### config.mk
export PLATFORM = asap7
export DESIGN_NAME = fetch_queue
export DESIGN_NICKNAME = d
export VERILOG_FILES = /design/src/rtl/fetch_queue_pkg.sv /design/src/rtl/fetch_fifo.sv /design/src/rtl/fetch_queue.sv
export SDC_FILE = /design/constraint.sdc
export NUM_CORES = 1
export LEC_CHECK = 0
export BUFFER_PORTS_ARGS = -buffer_cell BUFx3_ASAP7_75t_R
export CAP_MARGIN = 20
export CORE_MARGIN = 2
export CORE_UTILIZATION = 55
export CORNER = WC
export DETAILED_ROUTE_END_ITERATION = 6
export MAX_ROUTING_LAYER = M5
export PLACE_DENSITY = 0.78
export SLEW_MARGIN = 20
export SYNTH_ARGS = -nofsm -noshare
export SYNTH_HDL_FRONTEND = slang
export SYNTH_SLANG_ARGS = --single-unit
### constraint.sdc
# times in ps, capacitances in fF
create_clock -name clk -period 830 [get_ports clk]
set_clock_uncertainty 5 [all_clocks]
set_input_delay 83 -clock clk [delete_from_list [all_inputs] [get_ports clk]]
set_output_delay 83 -clock clk [all_outputs]
set_load 1 [all_outputs]
### src/rtl/fetch_queue_pkg.sv
// -----------------------------------------------------------------------------
// fetch_queue_pkg
// Shared definitions for the instruction fetch queue:
//   NOP_INSTR     - instruction presented on id_instr when nothing is valid
//   PC_INC        - fetch address step per accepted request
//   fetch_state_t - fetch FSM states (RUN issues requests, DRAIN discards
//                   responses that belong to a squashed fetch stream)
// -----------------------------------------------------------------------------
package fetch_queue_pkg;

  localparam logic [31:0] NOP_INSTR = 32'h0000_0013;
  localparam int unsigned PC_INC    = 4;

  typedef enum logic [0:0] {
    RUN   = 1'b0,
    DRAIN = 1'b1
  } fetch_state_t;

endpackage

### src/rtl/fetch_fifo.sv
// -----------------------------------------------------------------------------
// fetch_fifo
// Synchronous circular FIFO, DEPTH entries of W bits, with occupancy count.
// Ports:
//   clk, rst        - clock, asynchronous active-high reset
//   push, wdata     - write request / data (ignored when full unless a pop
//                     frees a slot in the same cycle)
//   pop             - remove head entry (ignored when empty)
//   flush           - drop all contents; wins over push and pop
//   rdata           - head entry (valid when empty = 0)
//   count           - number of stored entries, 0..DEPTH
//   full, empty     - occupancy flags
// DEPTH must be a power of two so the pointers wrap by natural overflow.
// -----------------------------------------------------------------------------
module fetch_fifo #(
  parameter int W     = 64,
  parameter int DEPTH = 4
) (
  input  logic                   clk,
  input  logic                   rst,
  input  logic                   push,
  input  logic [W-1:0]           wdata,
  input  logic                   pop,
  input  logic                   flush,
  output logic [W-1:0]           rdata,
  output logic [$clog2(DEPTH):0] count,
  output logic                   full,
  output logic                   empty
);

  localparam int AW = $clog2(DEPTH);
  localparam int CW = AW + 1;

  logic [W-1:0]  mem [DEPTH];
  logic [AW-1:0] wptr;
  logic [AW-1:0] rptr;
  logic          do_push;
  logic          do_pop;

  assign full    = (count == CW'(DEPTH));
  assign empty   = (count == '0);
  assign do_pop  = pop && !empty;
  // A pop in the same cycle frees the slot, so a full FIFO still accepts.
  assign do_push = push && (!full || do_pop);
  assign rdata   = mem[rptr];

  always_ff @(posedge clk or posedge rst) begin
    if (rst) begin
      wptr  <= '0;
      rptr  <= '0;
      count <= '0;
    end else if (flush) begin
      wptr  <= '0;
      rptr  <= '0;
      count <= '0;
    end else begin
      if (do_push) wptr <= wptr + AW'(1);
      if (do_pop)  rptr <= rptr + AW'(1);
      count <= count + CW'(do_push) - CW'(do_pop);
    end
  end

  // Storage needs no reset; entries are only read once counted as valid.
  always_ff @(posedge clk) begin
    if (do_push && !flush) mem[wptr] <= wdata;
  end

endmodule

### src/rtl/fetch_queue.sv
// -----------------------------------------------------------------------------
// fetch_queue
// Instruction fetch front end: issues sequential word fetches to instruction
// memory, tracks the PC of every in-flight request, queues returned
// instructions for decode and squashes the stream on a redirect.
//
// Handshakes: every channel uses strict valid/ready. A transfer happens on a
// rising edge where valid and ready are both high; a source holding valid may
// not depend on ready, and payload is only meaningful while valid is high.
// The response channel has no ready: the memory returns responses in request
// order, at least one cycle after acceptance, and they are always taken.
//
// Ports:
//   clk, rst                      - clock, asynchronous active-high reset
//   imem_req_valid/addr/ready     - fetch request channel
//   imem_rsp_valid/data           - in-order fetch responses
//   id_valid/instr/pc/ready       - queue head to decode (instr = NOP when
//                                   id_valid is low, pc = 0 then)
//   redirect, redirect_pc         - taken branch/jump: flush and refetch
//   dbg_state                     - current fetch FSM state
//
// Parameters: XLEN (PC width), DEPTH (queue entries = max in-flight requests,
// power of two >= 2), RESET_PC (first fetch address).
//
// Configuration macro FETCH_QUEUE_BYPASS_EN: when defined, a live response
// arriving while the queue is empty is presented on id_* in the same cycle
// and is only written to the queue if decode does not take it. When
// undefined, every response goes through queue storage (one cycle latency).
// -----------------------------------------------------------------------------
module fetch_queue
  import fetch_queue_pkg::*;
#(
  parameter int              XLEN     = 32,
  parameter int              DEPTH    = 4,
  parameter logic [XLEN-1:0] RESET_PC = '0
) (
  input  logic            clk,
  input  logic            rst,
  output logic            imem_req_valid,
  output logic [XLEN-1:0] imem_req_addr,
  input  logic            imem_req_ready,
  input  logic            imem_rsp_valid,
  input  logic [31:0]     imem_rsp_data,
  output logic            id_valid,
  output logic [31:0]     id_instr,
  output logic [XLEN-1:0] id_pc,
  input  logic            id_ready,
  input  logic            redirect,
  input  logic [XLEN-1:0] redirect_pc,
  output fetch_state_t    dbg_state
);

  localparam int CW  = $clog2(DEPTH) + 1;
  localparam int CW1 = CW + 1;
  localparam int EW  = XLEN + 32;

  fetch_state_t    state;
  logic [XLEN-1:0] fetch_pc;
  logic [XLEN-1:0] target_pc;
  logic [CW-1:0]   drop_cnt;

  logic [CW-1:0]   trk_count;
  logic            trk_full;
  logic            trk_empty;
  logic [XLEN-1:0] trk_pc;

  logic [CW-1:0]   q_count;
  logic            q_full;
  logic            q_empty;
  logic [EW-1:0]   q_rdata;
  logic [EW-1:0]   q_wdata;
  logic            q_push;
  logic            q_pop;

  logic [CW-1:0]   inflight;
  logic [CW:0]     occupancy;
  logic            credit_ok;
  logic            req_hs;
  logic            rsp_seen;
  logic            rsp_live;
  logic            rsp_drop;
  logic [CW:0]     redir_inflight;
  logic [CW-1:0]   redir_drop;
  logic [CW-1:0]   drain_next;
  logic            head_valid;
  logic [EW-1:0]   head_data;

  // In RUN every outstanding request has a tracked PC; in DRAIN the tracker is
  // flushed and the outstanding (stale) requests are counted by drop_cnt.
  assign inflight  = (state == RUN) ? trk_count : drop_cnt;
  assign occupancy = {1'b0, q_count} + {1'b0, inflight};
  // Credit rule: a queue slot is reserved for every outstanding request, so
  // the queue can never overflow however long decode stalls.
  assign credit_ok = (occupancy < CW1'(DEPTH));

  assign imem_req_valid = !rst && (state == RUN) && credit_ok && !q_full && !trk_full;
  assign imem_req_addr  = fetch_pc;
  assign req_hs         = imem_req_valid && imem_req_ready;

  assign rsp_seen = imem_rsp_valid && !trk_empty;
  // A response in the redirect cycle belongs to the squashed stream.
  assign rsp_live = rsp_seen && (state == RUN) && !redirect;
  assign rsp_drop = imem_rsp_valid && (state == DRAIN) && (drop_cnt != '0);

  // Outstanding count after this edge if the stream is squashed now: tracked
  // requests plus this cycle's acceptance, minus a response arriving now.
  assign redir_inflight = {1'b0, trk_count} + CW1'(req_hs);
  assign redir_drop     = trk_count + CW'(req_hs) - CW'(rsp_seen);
  assign drain_next     = drop_cnt - CW'(rsp_drop);

  assign q_wdata = {trk_pc, imem_rsp_data};
  assign q_pop   = id_ready && !q_empty;

`ifdef FETCH_QUEUE_BYPASS_EN
  logic bypass;

  always_comb begin
    bypass     = rsp_live && q_empty;
    q_push     = rsp_live && !(bypass && id_ready);
    head_valid = !q_empty || bypass;
    head_data  = q_empty ? q_wdata : q_rdata;
  end
`else
  always_comb begin
    q_push     = rsp_live;
    head_valid = !q_empty;
    head_data  = q_rdata;
  end
`endif

  assign id_valid  = head_valid;
  assign id_instr  = head_valid ? head_data[31:0] : NOP_INSTR;
  assign id_pc     = head_valid ? head_data[EW-1:32] : '0;
  assign dbg_state = state;

  // PCs of accepted requests in order; the head matches the next response.
  fetch_fifo #(
    .W     (XLEN),
    .DEPTH (DEPTH)
  ) u_pc_track (
    .clk   (clk),
    .rst   (rst),
    .push  (req_hs),
    .wdata (fetch_pc),
    .pop   (rsp_live),
    .flush (redirect),
    .rdata (trk_pc),
    .count (trk_count),
    .full  (trk_full),
    .empty (trk_empty)
  );

  // Instruction queue of {pc, instr}; redirect flush wins over a dequeue.
  fetch_fifo #(
    .W     (EW),
    .DEPTH (DEPTH)
  ) u_instr_q (
    .clk   (clk),
    .rst   (rst),
    .push  (q_push),
    .wdata (q_wdata),
    .pop   (q_pop),
    .flush (redirect),
    .rdata (q_rdata),
    .count (q_count),
    .full  (q_full),
    .empty (q_empty)
  );

  always_ff @(posedge clk or posedge rst) begin
    if (rst) begin
      state     <= RUN;
      fetch_pc  <= RESET_PC;
      target_pc <= RESET_PC;
      drop_cnt  <= '0;
    end else begin
      case (state)
        RUN: begin
          if (redirect) begin
            target_pc <= redirect_pc;
            if (redir_inflight != '0) begin
              state    <= DRAIN;
              drop_cnt <= redir_drop;
            end else begin
              fetch_pc <= redirect_pc;
            end
          end else if (req_hs) begin
            fetch_pc <= fetch_pc + XLEN'(PC_INC);
          end
        end
        DRAIN: begin
          drop_cnt <= drain_next;
          // A further redirect only retargets; draining continues, and the
          // FSM leaves once the count is zero in a cycle without redirect.
          if (redirect) begin
            target_pc <= redirect_pc;
          end else if (drain_next == '0) begin
            state    <= RUN;
            fetch_pc <= target_pc;
          end
        end
        default: state <= RUN;
      endcase
    end
  end

endmodule
=== After elaboration in Yosys (flattened, before gate mapping) ===
Memory sizes are Yosys's and may differ from the RTL's.
Index checks and enable logic that the tools add are counted.
Widths: inputs -> output; s select.

* Bits in writable memories: 384
* Bits in latches: 0
* Word-level logic and storage cells: 104
* Register bits after elaboration: 82
* Memories kept: 2
* Bits in read-only memories: 0

{| class="wikitable"
|+ Memories
! memory !! words !! width !! read ports !! clocked after memory_dff !! wr ports !! RTL line !! RTL
|-
| u_instr_q.mem || 4 || 64 || 1 || 0 || 1 || fetch_fifo.sv:34 || <nowiki>logic [W-1:0] mem [DEPTH];</nowiki>
|-
| u_pc_track.mem || 4 || 32 || 1 || 0 || 1 || fetch_fifo.sv:34 ||
|}

* Divide/modulo/power cells: 0
* Magnitude comparators: 1
* Shift-type cells: 0
* $mul: 0
* Bitwise gates (word level): 1
* Multiplexer cells: 32
* $add $sub $neg: 14
* Eq/ne operators: 8
* Reduce and logical (&&, ||, !) cells: 36

{| class="wikitable"
|+ Operators with widths
! cell !! count
|-
| $mux 32 || 8
|-
| $pmux 32 s2 || 1
|-
| $add 32x3->32 const B || 1
|-
| $logic_and 1x1->1 || 17
|-
| $mux 2 || 8
|-
| $mux 3 || 5
|-
| $sub 3x1->3 || 4
|-
| $add 3x1->3 || 3
|-
| $logic_not 3->1 || 3
|-
| $add 2x1->2 const B || 4
|-
| $mux 1 || 8
|-
| $reduce_bool 2->1 || 4
|-
| $eq 3x3->1 const B || 2
|-
| $logic_not 1->1 || 6
|-
| $ne 3x3->1 const B || 2
|-
| $pmux 3 s2 || 1
|-
| $add 3x1->4 || 1
|-
| $add 3x3->4 || 1
|-
| $lt 4x3->1 const B || 1
|-
| $ne 2x1->1 const B || 2
|-
| $ne 2x2->1 const B || 2
|-
| $reduce_and 4->1 || 1
|-
| $reduce_bool 4->1 || 1
|-
| $reduce_bool 3->1 || 1
|-
| 4 further kinds || 5
|}

=== Logic depth before layout (Yosys ltp) ===
Gate-level depths: netlist (run 1).

* Depth after elaboration: 12
* Gate-level depth with buffers: 10

=== Hierarchy ===
Synthesis (run 1) repeated with hierarchy kept, for this count alone.

* Cells, all modules: 2898
* Area, all modules: 358.814 µm²

{| class="wikitable"
|+ By module, submodules not included
! module !! cells each !! area each (µm²) !! instances
|-
| fetch_fifo at u_instr_q || 1557 || 190.619 || 1
|-
| fetch_fifo at u_pc_track || 803 || 99.115 || 1
|-
| fetch_queue || 538 || 69.080 || 1
|}

=== Worst setup path after synthesis (run 1) ===
OpenSTA, ideal clock, no wires.

* Path kind: input port to flip-flop
* Start point: input port rst
* End point: register u_pc_track.count[2]
* Required time: 791.1 ps
* Arrival time: 864.1 ps
* Cell stages on the path: 8
* Buffers on the path: 1
* Path slack: -73.1 ps
* Cells stage by stage: INVx1 -> AND4x1 -> NAND2x1 -> BUFx2 -> AO21x1 -> FAx1 -> MAJx2 -> AND2x2

* Word-level cells in the longest chain between the ends: 10

{| class="wikitable"
|+ Ends and longest elaborated chain
! item !! RTL line !! RTL
|-
| start, declared || fetch_queue.sv:38 || <nowiki>input logic rst,</nowiki>
|-
| $logic_not 1->1 (no line) || - ||
|-
| $logic_and 1x1->1 (4 in a row) || fetch_queue.sv:96 || <nowiki>assign imem_req_valid = !rst && (state == RUN) && credit_ok && !q_full && !trk_full;</nowiki>
|-
| $logic_and 1x1->1 || fetch_queue.sv:98 || <nowiki>assign req_hs = imem_req_valid && imem_req_ready;</nowiki>
|-
| $logic_and 1x1->1 || fetch_fifo.sv:44 || <nowiki>assign do_push = push && (!full || do_pop);</nowiki>
|-
| $add 3x1->3 || fetch_fifo.sv:59 || <nowiki>count <= count + CW'(do_push) - CW'(do_pop);</nowiki>
|-
| $sub 3x1->3 || fetch_fifo.sv:59 ||
|-
| $mux 3 || fetch_fifo.sv:52 || <nowiki>end else if (flush) begin</nowiki>
|-
| end signal, assigned || fetch_fifo.sv:59 ||
|-
| end, declared || fetch_fifo.sv:26 || <nowiki>output logic [$clog2(DEPTH):0] count,</nowiki>
|}

Every way passes these cells.
A chain may end at the register's enable or synchronous reset.

=== Final worst setup path (run 1) ===
* Start point: register u_instr_q.rptr[0]
* End point: output port id_pc[4]

* Word-level cells in the longest chain between the ends: 2

{| class="wikitable"
|+ Ends and longest elaborated chain
! item !! RTL line !! RTL
|-
| start, declared || fetch_fifo.sv:36 || <nowiki>logic [AW-1:0] rptr;</nowiki>
|-
| start signal, assigned || fetch_fifo.sv:58 || <nowiki>if (do_pop) rptr <= rptr + AW'(1);</nowiki>
|-
| $mem_v2 4x64 || - ||
|-
| $mux 32 || fetch_queue.sv:133 || <nowiki>assign id_pc = head_valid ? head_data[EW-1:32] : '0;</nowiki>
|-
| end, declared || fetch_queue.sv:46 || <nowiki>output logic [XLEN-1:0] id_pc,</nowiki>
|}

Every way passes these cells.

==> impl_metrics.ini, run 1 <==
[status]
outcome = complete, no violations

[sta]
setup_violations = 0
slew-limit-headroom = 0.246
min_period_over_period = 0.853
maxSlewViolCount = 0
rsz0062_at_grt = false
finalSetupTns_ps = 0
hold_ws_ps = 8.16
fin_crit_ps = 708
setup_slack_ps = 122
worst_pin_slew_ps = 241
hold_violations = 0
fmax_ghz = 1.41

[placement]
place_area_um2 = 344
place_ws_ps = 170
place_inst = 2834
place_hpwl_mm = 4.56
routabilityCongestion = 0.615
numPortBuffers = 168

[logic_synthesis]
synthArstFlopShare = 0.176
synth_area_leaders = DFFHQNx1, NAND2x1, OA21x2
yosys.area.top_type = DFFHQNx1
synth_flop_cell = DFFHQNx1
syn_area_um2 = 331
synth_cell_types = 36
yosys_warnings = 1
syn_inst = 2566
synth_area_per_cell_um2 = 0.129
ys_seq_elements = 466
synth_top_area_frac = 0.338
synth_seq_area_share = 0.432

[critical_path]
cp_num_cells = 7
reg2regPathDepth = 6
critPathKind = reg -> out
crit_required_ps = 742
crit_top_cell = BUFx4f
startpoint = u_instr_q.rptr[0]$_DFFE_PP0P_
r2r_slack_ps = 143
cpMaxStageDelayCell = DFFASRHQNx1
arrival_ps = 620
crit_end = id_pc[4]
timing.rr.end = u_pc_track.mem[1][1]$_DFFE_PP_
reg2reg_from = dbg_state$_DFF_PP0_
cp_max_fo = 60
end_kind = output pin
path_buf_inv = 4
crit_path_start_kind = flip-flop
cp_top_family = buffers and inverters
slowest_delay_ps = 119
cp_cell_sequence = BUFx4f -> BUFx4f -> BUFx5 -> NAND2x1 -> OA211x2 -> OA21x2 -> BUFx3

[clock_network]
numClockSinks = 466
cts.htree.levels = 1
holdBufCountCts = 138
cts_made_buffers = 27
cts.clk_slew.worst_paths_ps = 24
cts.path.max_buffers = 3
cts_tree = built
cts_resized = 0
clk_latency_ps = 142
postCtsSetupRepairBufs = 0
root_buffer = BUFx8

[power]
finalPower_mw = 1.87
vdd_drop_max_v = 0.00198
p_leak_nw = 4560
power_density_nw_per_um2 = 5080

[drt]
wl_m4_um = 652
wl_per_cell_um = 2.26
first_pass_iters = 6
routed_wl_mm = 6.84
vias = 22981
wl_m2_mm = 2.80
avgViaCountPerCell = 7.59
drc = 0
ant_nets = 0
wl_m3_mm = 3.24
drtIter0Drc = 607

[grt]
grt_pass1_vias = 20778
overflow = 0
grt_usage = 0.126
grt_start_max_net_pins = 74
grt_pass1_wl_mm = 10.7

[floorplanning]
num_rows = 90
initial_core_util = 0.557
io_pins = 169
dieArea_um2 = 814
die_h_um = 28.5
core-area_um2 = 594
fp.dieW_um = 28.5

[layout]
finish.utilization = 0.619
area.growth.synth_to_final_pct = 11.2
drive_gt1_frac = 0.383
final_area_um2 = 368
fill_cells = 2903
final_nets = 2899
final_cells = 3027
diodes = 0

[hold_path]
min_path_type = in -> reg

[flow_run]
maxCapViolations = 0
## state kept, by name, indices dropped and copies added, names as in the netlist
name and count:
dbg_state 1, imem_req_addr 32, u_instr_q.count 3, u_pc_track.rptr 2, u_instr_q.rptr 2, u_instr_q.wptr 2, u_pc_track.count 3, u_pc_track.wptr 2
target_pc 32, u_pc_track.mem 128, u_instr_q.mem 256, drop_cnt 3
## worst min path at each step
| stage | cells past startpoint | endpoint | startpoint | slack [ps] |
|---|---|---|---|---|
| final | 4 | imem_req_addr[23]$_DFFE_PP0P_ | redirect_pc[23] | 8 |
| after global routing | 4 | imem_req_addr[23]$_DFFE_PP0P_ | redirect_pc[23] | 3 |
| after CTS | 3 | u_instr_q.mem[2][3]$_DFFE_PP_ | imem_rsp_data[3] | 0.04 |
| after detailed placement | 1 | u_pc_track.mem[1][30]$_DFFE_PP_ | u_pc_track.mem[1][30]$_DFFE_PP_ | 75 |
| after global placement | 1 | u_pc_track.mem[1][0]$_DFFE_PP_ | u_pc_track.mem[1][0]$_DFFE_PP_ | 74 |
| after floorplan | 1 | u_pc_track.mem[1][8]$_DFFE_PP_ | u_pc_track.mem[1][8]$_DFFE_PP_ | 72 |
## report_power, final
part	total (mW)	internal (mW)	switching, mW
clock network	0.431	0.246	0.185
logic	0.596	0.319	0.275
registers	0.841	0.723	0.117
## synthesized netlist by cell type, types with 4 or more instances
cell,n
AO221x1,19
BUFx2,193
NOR2x1,102
OA211x2,175
AND2x2,77
AOI21x1,38
OR5x1,14
INVx1,272
OR3x1,35
BUFx3,14
AND3x1,18
DFFASRHQNx1,82
AND4x1,9
AO21x1,179
OR2x2,48
MAJx2,4
NAND2x1,442
DFFHQNx1,384
XNOR2x2,6
OR4x1,20
OAI21x1,7
OAI22x1,9
OA21x2,360
AOI22x1,18
AO22x1,8
AOI221x1,11
## layout make-up
class                   instances  area [um2]  area share
clock inverters                 8        1.09     0.00297
well taps                     180        5.25      0.0143
flip-flops and latches        466         143       0.389
clock buffers                  41        12.0      0.0327
tie cells                      82        3.59     0.00975
repair buffers                360        30.6      0.0831
multi-input cells            1618         160       0.436
inverters                     272        12.0      0.0327
## per-layer routing
layer / global-route usage / up-vias / part of all wire
M1: - / 8970 / -
M2: 0.244 / 12627 / 0.41
M3: 0.193 / 1246 / 0.47
M4: 0.0176 / 138 / 0.095
M5: 0.0155 / 0 / 0.022
M6: - / 0 / 0
M7: - / - / 0
## placed cells by master (no fill, tap or decap), types with 8 or more instances in the layout
master	count
AOI221x1	11
OR4x1	20
AND3x1	18
OR3x1	35
OR2x2	48
DFFASRHQNx1	82
BUFx6f	12
INVx1	267
AOI22x1	18
NOR2x1	102
TIEHIx1	82
AO22x1	8
NAND2x1	442
AND4x1	9
AOI21x1	38
AO221x1	19
OA211x2	175
DFFHQNx1	384
BUFx2	164
OAI22x1	9
OR5x1	14
AND2x2	77
BUFx16f	26
AO21x1	179
OA21x2	360
BUFx3	175
## tightest hold or removal path: stages
cell      delay (ps)
BUFx2             23
BUFx3             26
AOI22x1           20
AOI221x1          23
## kinds of logic (layout without fill, tap and decap cells)
kind of cell / Yosys count / in the layout / synth area share
AO/OA/AOI/OAI: 835 / 835 / 0.271
XOR/XNOR: 6 / 6 / 0.00291
adder cells (fa/ha/maj): 6 / 6 / 0.00282
buffers and inverters: 481 / 681 / 0.0831
flip-flops: 466 / 466 / 0.432
other: 1 / 82 / 0.000132
AND/OR/NAND/NOR: 771 / 771 / 0.207
(Power assumes the default switching activity.)
==> inputs of run 2 (changes only) <==
--- a/config.mk
+++ b/config.mk
@@ -7,12 +7,13 @@
 export LEC_CHECK = 0
 export BUFFER_PORTS_ARGS = -buffer_cell BUFx3_ASAP7_75t_R
 export CAP_MARGIN = 20
-export CORE_MARGIN = 2
-export CORE_UTILIZATION = 55
+export CELL_PAD_IN_SITES_DETAIL_PLACEMENT = 2
+export CELL_PAD_IN_SITES_GLOBAL_PLACEMENT = 2
+export CORE_UTILIZATION = 37
 export CORNER = WC
 export DETAILED_ROUTE_END_ITERATION = 6
 export MAX_ROUTING_LAYER = M5
-export PLACE_DENSITY = 0.78
+export PLACE_DENSITY_LB_ADDON = 0.1
 export SLEW_MARGIN = 20
 export SYNTH_ARGS = -nofsm -noshare
 export SYNTH_HDL_FRONTEND = slang
==> impl_metrics.ini, run 2 (synthesis gave the netlist of run 1 again) <==
[floorplanning]
dieArea_um2 = 1020
initial_core_util = 0.373
core-area_um2 = 887
die_h_um = 31.9
num_rows = 110
fp.dieW_um = 31.9
io_pins = 169

[drt]
drc = 0
wl_per_cell_um = 2.62
ant_nets = 0
routed_wl_mm = 8.20
vias = 23169
avgViaCountPerCell = 7.41
first_pass_iters = 6
drtIter0Drc = 416

[critical_path]
critPathKind = reg -> out
crit_required_ps = 742
cp_max_fo = 37
arrival_ps = 644
end_kind = output pin
crit_path_start_kind = flip-flop

[placement]
numPortBuffers = 168
place_ws_ps = 180
place_hpwl_mm = 5.52
routabilityCongestion = 0.571

[clock_network]
cts_tree = built
postCtsSetupRepairBufs = 0
cts.path.max_buffers = 3
cts_made_buffers = 29
cts.clk_slew.worst_paths_ps = 25
cts.htree.levels = 1
numClockSinks = 466
clk_latency_ps = 149
cts_resized = 0
root_buffer = BUFx8

[grt]
grt_pass1_wl_mm = 12.5
grt_pass1_vias = 22590
grt_usage = 0.124
overflow = 0
grt_start_max_net_pins = 82

[sta]
finalSetupTns_ps = 0
rsz0062_at_grt = false
worst_pin_slew_ps = 240
min_period_over_period = 0.882
hold_ws_ps = 12.0
fin_crit_ps = 732
fmax_ghz = 1.37
hold_violations = 0
slew-limit-headroom = 0.250
setup_violations = 0
maxSlewViolCount = 0
setup_slack_ps = 97.7

[flow_run]
maxCapViolations = 0

[layout]
fill_cells = 5437
largest_register_ffs = 256
drive_gt1_frac = 0.384
regMostFlops = u_instr_q.mem
layout_common_cells = NAND2x1, DFFHQNx1, OA21x2
final_common_cell = NAND2x1
diodes = 0
area.growth.synth_to_final_pct = 11.6
final_nets = 2900
largest_registers = u_instr_q.mem (256), u_pc_track.mem (128)

[hold_path]
min_path_type = in -> reg

[power]
p_comb_frac = 0.324
power_density_nw_per_um2 = 5080
switching_share = 0.318
switchingPower_mw = 0.598
vdd_drop_max_v = 0.00192
cell_internal_pwr_mw = 1.28
finalPower_mw = 1.88
p_leak_nw = 4550
pwr-share-clk = 0.226
p_seq_frac = 0.449

[status]
outcome = complete, no violations
run 2: cell count changes in the layout (fill, tap and decap cells not counted), sizes merged:
cell | before | now
CKINVDC | 2 | 0
INV | 278 | 280
BUF | 401 | 405
run 2: layout make-up:
cell class / instances / area, um2 / share of cell area
inverter: 272 / 12.0 / 0.0326
clock inverter: 8 / 0.685 / 0.00186
clock buffer: 46 / 11.6 / 0.0315
multi-input combinational: 1618 / 160 / 0.434
tap: 276 / 8.05 / 0.0218
tie: 82 / 3.59 / 0.00971
sequential: 466 / 143 / 0.387
timing repair buffer: 359 / 30.0 / 0.0812
run 2: final timing paths:
path / start / to / cells past startpoint / slack (ps)
min: redirect_pc[13] / imem_req_addr[13]$_DFFE_PP0P_ / 5 / 12
max in group asynchronous: rst / imem_req_addr[5]$_DFFE_PP0P_ / 5 / 618
min reg2reg: u_pc_track.mem[1][20]$_DFFE_PP_ / u_pc_track.mem[1][20]$_DFFE_PP_ / 1 / 74
max: u_instr_q.count[2]$_DFF_PP0_ / id_instr[2] / 5 / 98
max reg2reg: dbg_state$_DFF_PP0_ / u_pc_track.count[2]$_DFF_PP0_ / 8 / 182
min in group asynchronous: rst / u_pc_track.count[2]$_DFF_PP0_ / 4 / 15
run 2: critical path, cell delays in order, from the launching register on:
cell,delay [ps]
DFFASRHQNx1,133
AND3x1,95
INVx3,85
BUFx5,94
OA21x2,42
BUFx3,29
run 2: power groups by stage:
stage / registers, mW / logic, mW / clock network (mW)
2_1_floorplan: 0.828 / 0.504 / 0
3_3_place_gp: 0.858 / 0.593 / 0
3_5_place_dp: 0.861 / 0.602 / 0
4_1_cts: 0.845 / 0.613 / 0.433
5_1_grt: 0.853 / 0.643 / 0.449
6_report: 0.844 / 0.609 / 0.425
run 2: metrics by stage:
stage | area [um2] | cells | utilization
finish | 369 | 3127 | 0.416
global route | 369 | 3127 | 0.416
CTS | 369 | 3127 | 0.416
detailed placement | 347 | 2942 | 0.392
global placement | 347 | 2940 | 0.392
floorplan | 334 | 2647 | -
run 2: repair_timing:
action                     in CTS  in global routing
hold endpoints to repair      225                  0
hold buffers                  131                  0
setup endpoints to repair       0                  0
run 2: metal layers:
metal | routed length, um | GRT usage | up-vias
M2 | 3730 | 0.240 | 13371
M4 | 389 | 0.0144 | 142
M1 | - | - | 8975
M6 | 0 | - | 0
M7 | 0 | - | -
M5 | 158 | 0.0124 | 0
M3 | 3920 | 0.196 | 681
==> inputs of run 3 (changes only) <==
--- a/config.mk
+++ b/config.mk
@@ -5,6 +5,7 @@
 export SDC_FILE = /design/constraint.sdc
 export NUM_CORES = 1
 export LEC_CHECK = 0
+export ABC_AREA = 1
 export BUFFER_PORTS_ARGS = -buffer_cell BUFx3_ASAP7_75t_R
 export CAP_MARGIN = 20
 export CELL_PAD_IN_SITES_DETAIL_PLACEMENT = 2
==> impl_metrics.ini, run 3 <==
[critical_path]
cp_cell_sequence = BUFx5 -> BUFx3 -> AO21x1 -> AO21x1 -> AOI21x1 -> BUFx3
cp_top_family = buffers and inverters
crit_required_ps = 742
cpMaxStageDelayCell = BUFx3
end_kind = output pin
cp_max_fo = 85
slowest_delay_ps = 130
critPathKind = reg -> out
arrival_ps = 660
crit_path_start_kind = flip-flop
path_buf_inv = 3

[clock_network]
clk_latency_ps = 148
cts_made_buffers = 29
cts.path.max_buffers = 3
cts_resized = 0
numClockSinks = 466
root_buffer = BUFx8
holdBufCountCts = 110
cts.clk_slew.worst_paths_ps = 28
cts_tree = built
postCtsSetupRepairBufs = 0
cts.htree.levels = 1

[sta]
rsz0062_at_grt = false
fmax_ghz = 1.34
maxSlewViolCount = 0
worst_pin_slew_ps = 244
setup_violations = 0
slew-limit-headroom = 0.239
setup_slack_ps = 82.3
finalSetupTns_ps = 0
min_period_over_period = 0.901
fin_crit_ps = 748
hold_violations = 0

[placement]
place_ws_ps = 168
place_hpwl_mm = 4.85
place_inst = 2819
routabilityCongestion = 0.575
numPortBuffers = 168

[layout]
largest_registers = u_instr_q.mem (256), u_pc_track.mem (128)
final_nets = 2763
area.growth.synth_to_final_pct = 12.0
final_common_cell = AO21x1
diodes = 0
finish.utilization = 0.418
layout_common_cells = AO21x1, DFFHQNx1, NOR2x1
regMostFlops = u_instr_q.mem
final_cells = 2984
fill_cells = 5151
drive_gt1_frac = 0.223
largest_register_ffs = 256

[logic_synthesis]
synth_cell_types = 35
yosys.area.top_type = DFFHQNx1
synthArstFlopShare = 0.176
ys_seq_elements = 466
synth_area_leaders = DFFHQNx1, AO21x1, DFFASRHQNx1
synth_flop_cell = DFFHQNx1
yosys-top-cells-count = AO21x1, DFFHQNx1, NOR2x1
synth_top_area_frac = 0.351
synth_area_per_cell_um2 = 0.131
yosysMostFrequentCell = AO21x1
yosys_warnings = 1
synth_seq_area_share = 0.448
syn_area_um2 = 319
syn_inst = 2441

[grt]
grt_pass1_vias = 21820
grt_usage = 0.118
overflow = 0
grt_start_max_net_pins = 86
grt_pass1_wl_mm = 11.8

[power]
vdd_drop_max_v = 0.00195
power_density_nw_per_um2 = 5850
p_leak_nw = 4340

[floorplanning]
io_pins = 169
die_h_um = 31.4
num_rows = 108
initial_core_util = 0.373
dieArea_um2 = 984
fp.dieW_um = 31.4
core-area_um2 = 855

[drt]
drc = 0
avgViaCountPerCell = 7.22
drtIter0Drc = 377
wl_per_cell_um = 2.54
routed_wl_mm = 7.57
ant_nets = 0
first_pass_iters = 4
vias = 21531

[status]
outcome = complete, no violations

[flow_run]
maxCapViolations = 0

[hold_path]
min_path_type = in -> reg
run 3: cell types whose count changed after synthesis, moves of 16 or more:
| cell | before | now |
|---|---|---|
| AO21x1 | 179 | 711 |
| NAND2x1 | 442 | 76 |
| OA21x2 | 360 | 56 |
| NOR2x1 | 102 | 343 |
| OA211x2 | 175 | 3 |
| INVx1 | 272 | 123 |
| AOI21x1 | 38 | 164 |
| AND2x2 | 77 | 141 |
| OAI21x1 | 7 | 56 |
| BUFx2 | 193 | 146 |
| OR2x2 | 48 | 1 |
| AOI22x1 | 18 | 2 |
run 3: cell families after synthesis:
family	count (synthesis)	share of synthesized area
other	1	0.000137
buffers and inverters	312	0.0635
AND/OR/NAND/NOR	646	0.181
flip-flops	466	0.448
XOR/XNOR	11	0.00553
AO/OA/AOI/OAI	1003	0.300
adder cells (fa/ha/maj)	2	0.00128
run 3: final timing paths:
check | from | end | slack [ps] | cells past startpoint
min in group asynchronous | rst | target_pc[10]$_DFFE_PP0P_ | 52 | 5
setup reg to reg | dbg_state$_DFF_PP0_ | u_instr_q.mem[3][6]$_DFFE_PP_ | 155 | 10
max in group asynchronous | rst | imem_req_addr[25]$_DFFE_PP0P_ | 678 | 5
hold reg to reg | u_instr_q.mem[3][38]$_DFFE_PP_ | u_instr_q.mem[3][38]$_DFFE_PP_ | 70 | 1
setup / recovery | u_instr_q.rptr[0]$_DFFE_PP0P_ | id_pc[31] | 82 | 6
hold / removal | redirect_pc[24] | target_pc[24]$_DFFE_PP0P_ | 9 | 4
run 3: final cells by class:
type / count / area [um2] / share of cell area
multi-input cells: 1662 / 156 / 0.436
flip-flops and latches: 466 / 143 / 0.400
repair buffers: 323 / 27.6 / 0.0771
clock buffers: 44 / 12.8 / 0.0358
well taps: 271 / 7.90 / 0.0221
inverters: 127 / 5.83 / 0.0163
tie cells: 82 / 3.59 / 0.0100
clock inverters: 9 / 0.991 / 0.00277
run 3: per-layer routing:
layer  global-route usage  vias up  routed length (um)
M7                      -        -                   0
M3                  0.198      554                3800
M5                 0.0119        0                 126
M6                      -        0                   0
M4                 0.0140      119                 311
M2                  0.214    12300                3330
M1                      -     8558                   -
run 3: through the flow:
stage	cell area [um2]	hold slack, ps	total power [mW]
floorplan	323	67.7	1.48
global placement	335	69.4	1.64
detailed placement	335	70.3	1.65
CTS	357	0.281	2.11
global route	357	0.465	2.17
finish	357	9.37	2.09
run 3: power by group:
group | internal [mW] | total (mW) | switching (mW)
registers | 0.745 | 0.846 | 0.0990
clock network | 0.263 | 0.458 | 0.195
logic | 0.387 | 0.789 | 0.400
run 3: tightest hold or removal path, cell delays in order:
cell    delay [ps]
BUFx2           23
BUFx3           24
AND2x2          28
AO21x1          27
